<file path="src/rtl/text_screen_pkg.sv">
// Shared constants, command encodings and engine states
// for the text screen bulk-update engine.
package text_screen_pkg;

  localparam int SCREEN_COLUMNS    = 80;
  localparam int SCREEN_ROWS       = 25;
  localparam int SCREEN_CELLS      = SCREEN_COLUMNS * SCREEN_ROWS;
  localparam int SCREEN_ADDR_WIDTH = 11;
  localparam int CELL_WIDTH        = 16;

  localparam logic [1:0] CMD_NOP         = 2'd0;
  localparam logic [1:0] CMD_CLEAR       = 2'd1;
  localparam logic [1:0] CMD_SCROLL_UP   = 2'd2;
  localparam logic [1:0] CMD_SCROLL_DOWN = 2'd3;

  typedef enum logic [2:0] {
    ST_IDLE,
    ST_FILL,
    ST_READ,
    ST_CAPTURE,
    ST_WRITE,
    ST_FINISH
  } scroll_state_t;

endpackage

</file>
<file path="src/rtl/text_screen_addr_walker.sv">
// Loadable up/down address walker: dst, src=dst+/-offset, last flag.
// Ports: clk, rst_n, load/start/stop/down, offset, step, stall, dst, src, last.
module text_screen_addr_walker #(
  parameter int AW = 11
) (
  input  logic          clk,
  input  logic          rst_n,
  input  logic          load,
  input  logic [AW-1:0] start,
  input  logic [AW-1:0] stop,
  input  logic          down,
  input  logic [AW-1:0] offset,
  input  logic          step,
  input  logic          stall,
  output logic [AW-1:0] dst,
  output logic [AW-1:0] src,
  output logic          last
);

  logic [AW-1:0] cur;
  logic [AW-1:0] stop_q;
  logic          down_q;

  always_ff @(posedge clk or negedge rst_n) begin
    if (!rst_n) begin
      cur    <= '0;
      stop_q <= '0;
      down_q <= 1'b0;
    end else if (load) begin
      cur    <= start;
      stop_q <= stop;
      down_q <= down;
    end else if (step && !stall) begin
      cur <= down_q ? cur - 1'b1 : cur + 1'b1;
    end
  end

  assign dst  = cur;
  assign src  = down_q ? cur - offset : cur + offset;
  // exact-match terminal: the walker never steps past stop
  assign last = (cur == stop_q);

endmodule

</file>
<file path="src/rtl/text_screen_scroll_engine.sv">
// CLEAR / SCROLL_UP / SCROLL_DOWN engine on text RAM port B.
// Ports: cmd handshake, busy/done, granted RAM port B.
module text_screen_scroll_engine
  import text_screen_pkg::*;
#(
  parameter int COLUMNS    = SCREEN_COLUMNS,
  parameter int ROWS       = SCREEN_ROWS,
  parameter int ADDR_WIDTH = SCREEN_ADDR_WIDTH,
  parameter int DATA_WIDTH = CELL_WIDTH
) (
  input  logic                  clock,
  input  logic                  resetN,
  input  logic                  cmdValid,
  output logic                  cmdReady,
  input  logic [1:0]            cmdOp,
  input  logic [DATA_WIDTH-1:0] fillWord,
  output logic                  busy,
  output logic                  done,
  input  logic                  ramGrant,
  output logic                  ramEnable,
  output logic                  ramWriteEnable,
  output logic [ADDR_WIDTH-1:0] ramAddress,
  output logic [DATA_WIDTH-1:0] ramWriteData,
  input  logic [DATA_WIDTH-1:0] ramReadData
);

  localparam int CELLS = COLUMNS * ROWS;
  localparam logic [ADDR_WIDTH-1:0] A_LAST = ADDR_WIDTH'(CELLS - 1);
  localparam logic [ADDR_WIDTH-1:0] A_COLS = ADDR_WIDTH'(COLUMNS);
  localparam logic [ADDR_WIDTH-1:0] A_LROW = ADDR_WIDTH'(CELLS - COLUMNS);
  localparam logic [ADDR_WIDTH-1:0] A_UPEND = ADDR_WIDTH'(CELLS - COLUMNS - 1);
  localparam logic [ADDR_WIDTH-1:0] A_ROW0E = ADDR_WIDTH'(COLUMNS - 1);

  scroll_state_t state, state_nxt;

  logic [1:0]            op_q;
  logic [DATA_WIDTH-1:0] fill_q;
  logic [DATA_WIDTH-1:0] cap_q;

  logic                  ld;
  logic                  ld_down;
  logic [ADDR_WIDTH-1:0] ld_start;
  logic [ADDR_WIDTH-1:0] ld_stop;
  logic                  step;
  logic [ADDR_WIDTH-1:0] dst;
  logic [ADDR_WIDTH-1:0] src;
  logic                  last;
  logic                  ram_en;
  logic                  ram_we;

  text_screen_addr_walker #(
    .AW(ADDR_WIDTH)
  ) u_walker (
    .clk   (clock),
    .rst_n (resetN),
    .load  (ld),
    .start (ld_start),
    .stop  (ld_stop),
    .down  (ld_down),
    .offset(A_COLS),
    .step  (step),
    .stall (!ramGrant),
    .dst   (dst),
    .src   (src),
    .last  (last)
  );

  always_ff @(posedge clock or negedge resetN) begin
    if (!resetN) begin
      state  <= ST_IDLE;
      op_q   <= CMD_NOP;
      fill_q <= '0;
      cap_q  <= '0;
    end else begin
      state <= state_nxt;
      if (state == ST_IDLE && cmdValid) begin
        op_q   <= cmdOp;
        fill_q <= fillWord;
      end
      // read was issued last cycle; data is valid now
      if (state == ST_CAPTURE) cap_q <= ramReadData;
    end
  end

  always_comb begin
    state_nxt = state;
    ld        = 1'b0;
    ld_down   = 1'b0;
    ld_start  = '0;
    ld_stop   = '0;
    step      = 1'b0;
    ram_en    = 1'b0;
    ram_we    = 1'b0;
    unique case (state)
      ST_IDLE: begin
        if (cmdValid) begin
          unique case (cmdOp)
            CMD_CLEAR: begin
              ld        = 1'b1;
              ld_stop   = A_LAST;
              state_nxt = ST_FILL;
            end
            CMD_SCROLL_UP: begin
              ld        = 1'b1;
              ld_stop   = A_UPEND;
              state_nxt = ST_READ;
            end
            CMD_SCROLL_DOWN: begin
              ld        = 1'b1;
              ld_start  = A_LAST;
              ld_stop   = A_COLS;
              ld_down   = 1'b1;
              state_nxt = ST_READ;
            end
            default: state_nxt = ST_FINISH;
          endcase
        end
      end
      ST_READ: begin
        ram_en = ramGrant;
        if (ramGrant) state_nxt = ST_CAPTURE;
      end
      ST_CAPTURE: state_nxt = ST_WRITE;
      ST_WRITE: begin
        ram_en = ramGrant;
        ram_we = ramGrant;
        step   = !last;
        if (ramGrant) begin
          if (last) begin
            // reuse the walker for the vacated row
            ld        = 1'b1;
            ld_start  = (op_q == CMD_SCROLL_UP) ? A_LROW : '0;
            ld_stop   = (op_q == CMD_SCROLL_UP) ? A_LAST : A_ROW0E;
            state_nxt = ST_FILL;
          end else begin
            state_nxt = ST_READ;
          end
        end
      end
      ST_FILL: begin
        ram_en = ramGrant;
        ram_we = ramGrant;
        step   = !last;
        if (ramGrant && last) state_nxt = ST_FINISH;
      end
      ST_FINISH: state_nxt = ST_IDLE;
      default:   state_nxt = ST_IDLE;
    endcase
  end

  assign cmdReady       = (state == ST_IDLE);
  assign done           = (state == ST_FINISH);
  assign busy           = !(state == ST_IDLE) &&
                          !(state == ST_FINISH && op_q == CMD_NOP);
  assign ramEnable      = ram_en;
  assign ramWriteEnable = ram_we;
  assign ramAddress     = (state == ST_READ) ? src : dst;
  assign ramWriteData   = (state == ST_WRITE) ? cap_q : fill_q;

endmodule

</file>
<file path="config.mk">
export PLATFORM = ihp-sg13g2
export DESIGN_NAME = text_screen_scroll_engine
export DESIGN_NICKNAME = d
export VERILOG_FILES = /design/src/rtl/text_screen_pkg.sv /design/src/rtl/text_screen_addr_walker.sv /design/src/rtl/text_screen_scroll_engine.sv
export SDC_FILE = /design/constraint.sdc
export NUM_CORES = 1
export LEC_CHECK = 0
export BUFFER_PORTS_ARGS = -buffer_cell sg13g2_buf_2
export CAP_MARGIN = 20
export CORE_MARGIN = 20
export CORE_UTILIZATION = 55
export DETAILED_ROUTE_END_ITERATION = 6
export PLACE_DENSITY = 0.78
export SLEW_MARGIN = 5
export SYNTH_ARGS = -nofsm -noshare
export SYNTH_HDL_FRONTEND = slang
export SYNTH_HIERARCHICAL = 1
export SYNTH_SLANG_ARGS = --single-unit
</file>
<file path="constraint.sdc">
create_clock -name clock -period 1.9 [get_ports clock]
set_input_delay 0.19 -clock clock [delete_from_list [all_inputs] [get_ports clock]]
set_output_delay 0.19 -clock clock [all_outputs]
set_load 0.02 [all_outputs]
</file>
; Word level (Yosys, flattened, before mapping)
; Index checks and enable logic that the tools add are counted.
; W data, S select, Z words.
[totals]
reg_bits = 60
in_bits = 38
output_inout_bits = 32
elab_cells = 77
[op_classes]
add_sub_neg = 4
n_eq_ne = 14
muxes = 36
n_reduce_logical = 16
[ops]
columns = cell, count
row1 = $mux W11, 14
row2 = $pmux W11 S2, 2
row3 = $pmux W11 S3, 1
row4 = $mux W16, 1
row5 = $pmux W3 S5, 1
row6 = $mux W3, 4
row7 = $add A11 B1 Y11 const B, 1
row8 = $add A11 B7 Y11 const B, 1
row9 = $eq A11 B11 Y1, 1
row10 = $sub A11 B1 Y11 const B, 1
row11 = $sub A11 B7 Y11 const B, 1
row12 = $mux W1, 10
row13 = $ne A2 B2 Y1 const B, 4
row14 = $eq A2 B2 Y1 const B, 3
row15 = $eq A3 B2 Y1 const B, 2
row16 = $eq A3 B3 Y1 const B, 2
row17 = $pmux W3 S2, 1
row18 = $reduce_or A3 Y1, 2
row19 = $logic_and A1 B1 Y1, 5
row20 = $reduce_and A4 Y1, 1
row21 = $reduce_or A2 Y1, 2
row22 = $eq A3 B1 Y1 const B, 1
row23 = $logic_not A1 Y1, 3
row24 = $logic_not A3 Y1, 1
row25 = 5 further kinds, 5

; Longest topological paths before layout
; Gate-level depths: netlist of the first run.
[depth]
depth_word = 6
depth_mapped = 11
depth_no_buf = 10

; Modules after synthesis
; The synthesis of the first run kept the hierarchy.
[by_module_without_submodules]
columns = module, n_inst, cells_per_inst, area_per_inst_um2, seq_area_each_um2
row1 = text_screen_addr_walker, 1, 251, 3654.1, 1126.7
row2 = text_screen_scroll_engine, 1, 160, 3597.8, 1812.6

; Worst setup path before layout of the first run
; OpenSTA, ideal clock, no wires.
[synth_timing]
path_kind = reg-to-reg
startpoint = reg u_walker.cur[1] (netlist: u_walker/dst[1])
endpoint = reg u_walker.cur[1] (netlist: u_walker/dst[1])
setup_ns = 0.128
t_arrival_ns = 1.599
t_required_ns = 1.772
slack_ns = 0.173
path_stages_with_launch = 11
n_path_buf = 3
synth_period_minus_slack_ns = 1.727
cell_sequence = dfrbpq_1 buf_1 xnor2_1 nand4_1 nor3_1 nand3_1 o21ai_1 buf_1 buf_1 nand2_1 o21ai_1
[synth_between]
elab_chain_len = 5
elab_cells_between_ends = 16
classes_between = add/sub (2) / eq/ne (1) / mux (10) / reduce/logical (3)
[synth_lines]
columns = item, line
row1 = start: declaration, text_screen_addr_walker.sv:20  ; logic [AW-1:0] cur;
row2 = start signal: assignment, text_screen_addr_walker.sv:30  ; cur <= start;
row3 = start signal: assignment, text_screen_addr_walker.sv:34  ; cur <= down_q ? cur - 1'b1 : cur + 1'b1;
row4 = $eq A11 B11 Y1 *, text_screen_addr_walker.sv:41  ; assign last = (cur == stop_q);
row5 = via last, text_screen_scroll_engine.sv:47  ; logic last;
row6 = $mux W1 *, text_screen_scroll_engine.sv:129  ; if (last) begin
row7 = $mux W1 *, text_screen_scroll_engine.sv:128  ; if (ramGrant) begin
row8 = $pmux W1 S2 *, text_screen_scroll_engine.sv:94  ; unique case (state)
row9 = via ld, text_screen_scroll_engine.sv:40  ; logic ld;
row10 = $mux W11 / $reduce_bool A2 Y1 (equally long branches), --
; The timed path passes the listed nets; every way through them passes the cells marked *. The select of a mux whose other input is x is not followed.
; A chain may end at the register's enable or synchronous reset.

; Worst setup path after layout of the first run
[layout_timing]
startpoint = reg u_walker.down_q
endpoint = out ramAddress[10]
[layout_between]
elab_chain_len = 2
[layout_lines]
columns = item, line
row1 = start: declaration, text_screen_addr_walker.sv:22  ; logic down_q;
row2 = start signal: assignment, text_screen_addr_walker.sv:32  ; down_q <= down;
row3 = $mux W11, text_screen_addr_walker.sv:39  ; assign src = down_q ? cur - offset : cur + offset;
row4 = via src[10], text_screen_scroll_engine.sv:46  ; logic [ADDR_WIDTH-1:0] src;
row5 = $mux W11, text_screen_scroll_engine.sv:157  ; assign ramAddress = (state == ST_READ) ? src : dst;
row6 = end: declaration, text_screen_scroll_engine.sv:22  ; output logic [ADDR_WIDTH-1:0] ramAddress,
; The timed path passes the listed nets, and every way through them passes these cells.

==> results of run 1 <==
[cells in the final DEF, fill, tap and decap left out, types with 2 or more instances in the layout]
cell type / n
a21o_1: 5
a21oi_1: 14
a21oi_2: 2
a221oi_1: 4
a22oi_1: 6
and2_1: 10
and3_1: 2
buf_1: 41
buf_2: 70
buf_4: 2
buf_8: 18
dfrbpq_1: 58
dfrbpq_2: 2
inv_1: 16
mux2_1: 79
nand2_1: 24
nand2b_1: 8
nand3_1: 13
nand4_1: 5
nor2_1: 22
nor2b_1: 6
nor2b_2: 2
nor3_1: 10
o21ai_1: 27
or2_1: 5
or3_1: 4
or4_1: 3
tiehi: 6
tielo: 28
xnor2_1: 40
xor2_1: 14
[state kept, by name (all words and copies together) (netlist names)]
register / flops
fill_q: 16
state: 3
op_q: 2
u_walker/down_q: 1
u_walker/dst: 11
u_walker/stop_q: 11
cap_q: 16
[final timing paths]
| check | from | to | slack (ns) | depth (start not counted) |
|---|---|---|---|---|
| hold reg to reg | fill_q[9] | fill_q[9] | 0.32 | 1 |
| hold / removal | fillWord[11] | fill_q[11] | 0.05 | 2 |
| setup reg to reg | u_walker/down_q | u_walker/dst[10] | 0.13 | 10 |
| max in group asynchronous | resetN | fill_q[14] | 1.29 | 3 |
| setup / recovery | u_walker/down_q | ramAddress[10] | -0.02 | 10 |
| min in group asynchronous | resetN | cap_q[15] | 0.10 | 1 |
[power by group]
group,switching [mW],internal (mW)
logic,1.34,1.35
clock network,0.362,0.639
registers,0.268,2.41
total,1.97,4.39
[cell families after synthesis]
logic type | Yosys count | share of synthesized area, %
buffers and inverters | 38 | 5.754
multiplexers | 79 | 19.77
XOR/XNOR | 54 | 10.81
AND/OR/NAND/NOR | 120 | 14.99
other | 2 | 0.2002
AO/OA/AOI/OAI | 58 | 7.953
flip-flops | 60 | 40.53
[Yosys cell counts]
master	count	area [µm²]
nand2_2	1	10.89
nor2_2	1	10.89
and3_1	2	25.40
buf_8	4	94.35
buf_2	1	9.072
nor4_1	1	10.89
a21o_1	5	63.50
nand2_1	24	174.2
tiehi	1	7.258
o21ai_1	27	244.9
nor2b_2	2	25.40
buf_1	15	108.9
mux2_1	79	1433
buf_4	3	43.55
nand3b_1	1	12.70
and2_1	10	90.72
or2_1	5	45.36
or3_1	4	50.80
nor2b_1	6	54.43
a22oi_1	6	65.09
nand4_1	5	54.43
buf_16	2	90.72
and4_1	1	14.52
tielo	1	7.258
dfrbpq_1	60	2939
a221oi_1	4	58.06
a21oi_1	16	145.2
nand2b_1	8	72.58
inv_1	13	70.76
nor4_2	1	21.77
nor3_1	10	90.72
or4_1	3	43.55
xor2_1	14	203.2
xnor2_1	40	580.6
nor2_1	22	159.7
nand3_1	13	117.9
[critical path, delay by kind of cell, from the launching register on]
family          cells  cell delay [ns]
flops               1             0.20
mux                 2             0.33
simple gates        4             0.50
compound gates      2             0.20
buf+inv             2             0.18
[through the flow]
step,power (mW),cell area [µm²],setup TNS (ns),hold slack (ns)
after floorplan,4.625,7484,0,0.2870
after global placement,5.128,8043,0,0.3076
after detailed placement,5.235,8043,0,0.3107
after CTS,6.310,8531,-0.01961,0.03268
after global routing,6.721,8566,-0.3035,0.02087
final,6.363,8566,-0.02338,0.04898
[timing repair]
action,in CTS,in global routing
pin swaps,4,6
setup endpoints to repair,3,3
gates resized for setup,6,5
hold endpoints to repair,0,0
setup buffers,6,1
[metal layers]
| layer | global-route usage, % | part of all wire (%) | up-vias |
|---|---|---|---|
| Metal1 | - | - | 1718 |
| Metal2 | 21.13 | 57 | 1449 |
| Metal3 | 11.29 | 41 | 64 |
| Metal4 | 0 | 2.0 | 2 |
| Metal5 | 0 | 0.18 | - |
[layout make-up]
class / instances / area [µm²]
flip-flops and latches: 60 / 2943
clock buffers: 17 / 391.9
tie cells: 34 / 246.8
clock inverters: 4 / 21.77
repair buffers: 114 / 994.3
multi-input cells: 311 / 3892
inverters: 13 / 76.20
fillers: 615 / 3957
==> run metrics, run 1 <==
Yosys Warn Count=4; Routed WL=13,450 µm; initial antenna violation count=0; Worst Path Class, Setup=reg2out; dpl ws=0.1308 ns; TritonRoute pass-1 iters=4; Routed WL per cell=24.32 µm; Die Wd=154.8 µm; Rows=29; initial core utilization=57.91%; Max-slew headroom=87.07%; slowest CP cell=dfrbpq_2; largest net degree at the start of global routing=17; die area=23,970 µm²; Most Frequent Cell on Critical Path=mux2_1; CTS Root Cell=buf_4; Slew Limit Fails=0; peak supply drop=8.022 mV; Core Area=12,520 µm²; Routed Antenna Nets=0; post-DP HPWL=10,500 µm; CP max FO=8; PwrDens=742.9 nW/µm²; DR vias/cell=5.846; GP Congestion=0.5527; critical path endpoint category=output pin; final number of hold-violating endpoints=0; fin worst setup slack=-0.02338 ns; first-pass GRT wire length=21,270 µm; hold buffers post-CTS=0; Yosys reg bits=60; Layout area overhead=18.11%; failing checks=max-fanout violations, negative setup slack; register area share after synthesis=40.53%; period utilization=101.2%; antenna cells=0; Post-Layout Cell Count=553; Worst Path Arrival=1.73 ns; Clock transition at path regs=0.03 ns; Netlist cell types=36; IO Count=70; clock skew=0.008550 ns; Die Ht=154.8 µm; Gate Count Post-Synth=411; PortBufs=69; Max clock buf depth=2; CP required=1.71 ns; initial drt markers=191; crit start category=flip-flop; later-pin clock latency in the skew report=0.33 ns; max-fanout violation count=1; Tot GR Track Use=7.803%; vias in the first global route=3,370; Metal3 WL=5469 µm; drt drc=0; Num CTS Buffers=17; type of the tightest min-delay check=in2reg; tap cells=0; DP Cell Count=525; Mean Syn Cell Area=17.65 µm²; Final #Nets=589; result of the run=complete, but fails checks; Metal2 WL=7687 µm; Tmin final=1.923 ns; Slew @ Worst Pin=0.3242 ns; share of cells above drive strength 1=18.08%; Critical Path Max Stage Delay=0.20 ns; cell breakdown of the critical path=buf_4, or3_1, a21oi_2, nor2_1, a21oi_1, and3_1, mux2_1, nor4_2, mux2_1, buf_8; Syn Std Cell Area=7252 µm²; leakage power=299.5 nW; total grt overflow=0; RSZ-0062 raised after global routing=true; htree depth=4; routed vias=3,233; CTS tree=done; FMAX=519.9 MHz; Metal4 wire len=267 µm; Sink Count=60; fin util=68.40%; final setup fails=1; Max-Cap Viols=0
Power figures use the tool's default switching activity.
==> inputs of run 2 (changes only) <==
--- a/config.mk
+++ b/config.mk
@@ -11,6 +11,7 @@
 export CORE_UTILIZATION = 55
 export DETAILED_ROUTE_END_ITERATION = 6
 export PLACE_DENSITY = 0.78
+export RECOVER_POWER = 25
 export SLEW_MARGIN = 5
 export SYNTH_ARGS = -nofsm -noshare
 export SYNTH_HDL_FRONTEND = slang
==> run metrics, run 2 (synthesis gave the netlist of run 1 again) <==
result of the run=complete, but fails checks (unchanged); failing checks=max-fanout violations, negative setup slack (unchanged); CP max FO=8 (unchanged); slowest CP cell=dfrbpq_2 (unchanged); fin worst setup slack=-0.02527 ns (was -0.02338 ns); FF-to-FF End=u_walker/dst[10] (unchanged); Max clock buf depth=2 (unchanged); Final #Nets=589 (unchanged); FMAX=519.4 MHz (was 519.9 MHz); type of the tightest min-delay check=in2reg (unchanged); peak supply drop=8.019 mV (was 8.022 mV); Worst Path Class, Setup=reg2out (unchanged); Routed Antenna Nets=0 (unchanged); GP Congestion=0.5527 (unchanged); post-DP HPWL=10,500 µm (unchanged); Layout area overhead=18.09% (was 18.11%); CP required=1.71 ns (about the same); commonest non-fill, non-tap cell in the layout=mux2_1 (unchanged); final number of hold-violating endpoints=0 (unchanged); dpl ws=0.1308 ns (unchanged); vias in the first global route=3,370 (unchanged); later-pin clock latency in the skew report=0.33 ns (about the same); RSZ-0062 raised after global routing=true (unchanged); hold buffers post-CTS=0 (unchanged); Comb power frac=42.3% (about the same); Worst Hold End=fill_q[11] (unchanged); Max-Cap Viols=0 (unchanged); drt drc=0 (unchanged); most frequent cells in the layout=mux2_1 (79), buf_2 (69), dfrbpq_1 (58), buf_1 (42), xnor2_1 (40) (was mux2_1 (79), buf_2 (70), dfrbpq_1 (58), buf_1 (41), xnor2_1 (40)); Clock power frac=15.7% (about the same); PortBufs=69 (unchanged); number of fill cells=616 (was 615); Largest regs=cap_q x16, fill_q x16 (unchanged); initial core utilization=57.91% (unchanged); max-fanout violation count=1 (unchanged); cell breakdown of the critical path=buf_4, or3_1, a21oi_2, nor2_1, a21oi_1, and3_1, mux2_1, nor4_2, mux2_1, buf_8 (unchanged); tap cells=0 (unchanged); fin area=8564 µm² (was 8566 µm²); Tmin final=1.925 ns (was 1.923 ns); Critical path buffers and inverters=2 (unchanged); PwrDens=742.7 nW/µm² (was 742.9 nW/µm²); die area=23,970 µm² (unchanged); Slew @ Worst Pin=0.3242 ns (about the same); sequential share of power=42.0% (about the same); critical path startpoint=u_walker/down_q (unchanged); hold_sp=fillWord[11] (unchanged); placed cell area=8043 µm² (unchanged); Int Pwr=4.390 mW (about the same); Min Hold Slack=0.04956 ns (was 0.04898 ns); initial drt markers=175 (was 191); initial antenna violation count=0 (unchanged); Routed WL per cell=24.22 µm (was 24.32 µm); crit-path leading delay family=simple AND/OR/NAND/NOR gates (unchanged); Num CTS Buffers=17 (unchanged); period utilization=101.3% (was 101.2%); crit start category=flip-flop (unchanged); Die Ht=154.8 µm (unchanged); DR vias/cell=5.841 (was 5.846); Rows=29 (unchanged); Tot GR Track Use=7.803% (unchanged); clock skew=0.007794 ns (was 0.008550 ns); Max-slew headroom=87.07% (about the same); Switching Power=1.970 mW (was 1.973 mW); total grt overflow=0 (unchanged); routed vias=3,230 (was 3,233); Critical Path Max Stage Delay=0.20 ns (about the same); Sink Count=60 (unchanged); htree depth=4 (unchanged); CTS Root Cell=buf_4 (unchanged); first-pass GRT wire length=21,270 µm (unchanged); final setup fails=1 (unchanged); reg2reg path depth=10 (unchanged); Hold Path Depth=2 (unchanged); TritonRoute pass-1 iters=4 (unchanged); share of cells above drive strength 1=17.90% (was 18.08%); Worst Path Arrival=1.74 ns (was 1.73 ns); Reg-to-Reg Start=u_walker/down_q (unchanged); leakage power=299.5 nW (about the same); Switching Fraction=30.98% (was 31.01%); IO Count=70 (unchanged); Reg2Reg Setup Slack=0.13 ns (about the same); Most Frequent Cell on Critical Path=mux2_1 (unchanged); largest net degree at the start of global routing=17 (unchanged); Core Area=12,520 µm² (unchanged); Routed WL=13,400 µm (was 13,450 µm); CTS tree=done (unchanged); critical path endpoint category=output pin (unchanged); antenna cells=0 (unchanged); Slew Limit Fails=0 (unchanged); Die Wd=154.8 µm (unchanged); Clock transition at path regs=0.03 ns (about the same)
## run 2: changes by cell type in the layout (fill, tap and decap cells not counted)
cell   delta
buf_1     +1
buf_2     -1
## run 2: metrics by stage
step / power (mW) / std cells / util, % / TNS [ns]
6_report: 6.360 / 553 / 68.39 / -0.02527
5_1_grt: 6.721 / 553 / 68.39 / -0.3035
4_1_cts: 6.310 / 552 / 68.13 / -0.01961
3_5_place_dp: 5.235 / 525 / 64.23 / 0
3_3_place_gp: 5.128 / 525 / 64.23 / 0
2_1_floorplan: 4.625 / 443 / - / 0
## run 2: layout make-up
| type | count | area [µm²] | share of cell area [%] |
|---|---|---|---|
| clock buffer | 17 | 391.9 | 4.576 |
| sequential | 60 | 2943 | 34.36 |
| inverter | 13 | 76.20 | 0.8898 |
| timing repair buffer | 114 | 992.5 | 11.59 |
| tie | 34 | 246.8 | 2.881 |
| clock inverter | 4 | 21.77 | 0.2542 |
| multi-input combinational | 311 | 3892 | 45.44 |
## run 2: worst max-delay path by stage
stage	end	slack (ns)	cells past startpoint
final	ramAddress[10]	-0.03	10
after global routing	ramAddress[7]	-0.11	11
after CTS	ramAddress[10]	-0.02	10
after detailed placement	ramAddress[10]	0.13	11
after global placement	ramAddress[10]	0.19	11
after floorplan	u_walker/dst[1]	0.17	10
## run 2: per-layer routing
metal / GRT usage [%] / wire, µm
Metal2: 21.13 / 7581
Metal3: 11.29 / 5426
Metal4: 0 / 387
Metal5: 0 / 0
## run 2: power groups by stage
stage                     clock network [mW]  logic [mW]  registers (mW)
after floorplan                            0        2.07            2.55
after global routing                    1.07        2.94            2.72
final                                   1.00        2.69            2.67
after CTS                               1.01        2.63            2.67
after global placement                     0        2.47            2.66
after detailed placement                   0        2.55            2.69
## run 2: what timing repair did
| item | CTS | global route |
|---|---|---|
| setup endpoints to repair | 3 | 3 |
| gates resized for setup | 6 | 5 |
| setup buffers | 6 | 1 |
| pin swaps | 4 | 6 |
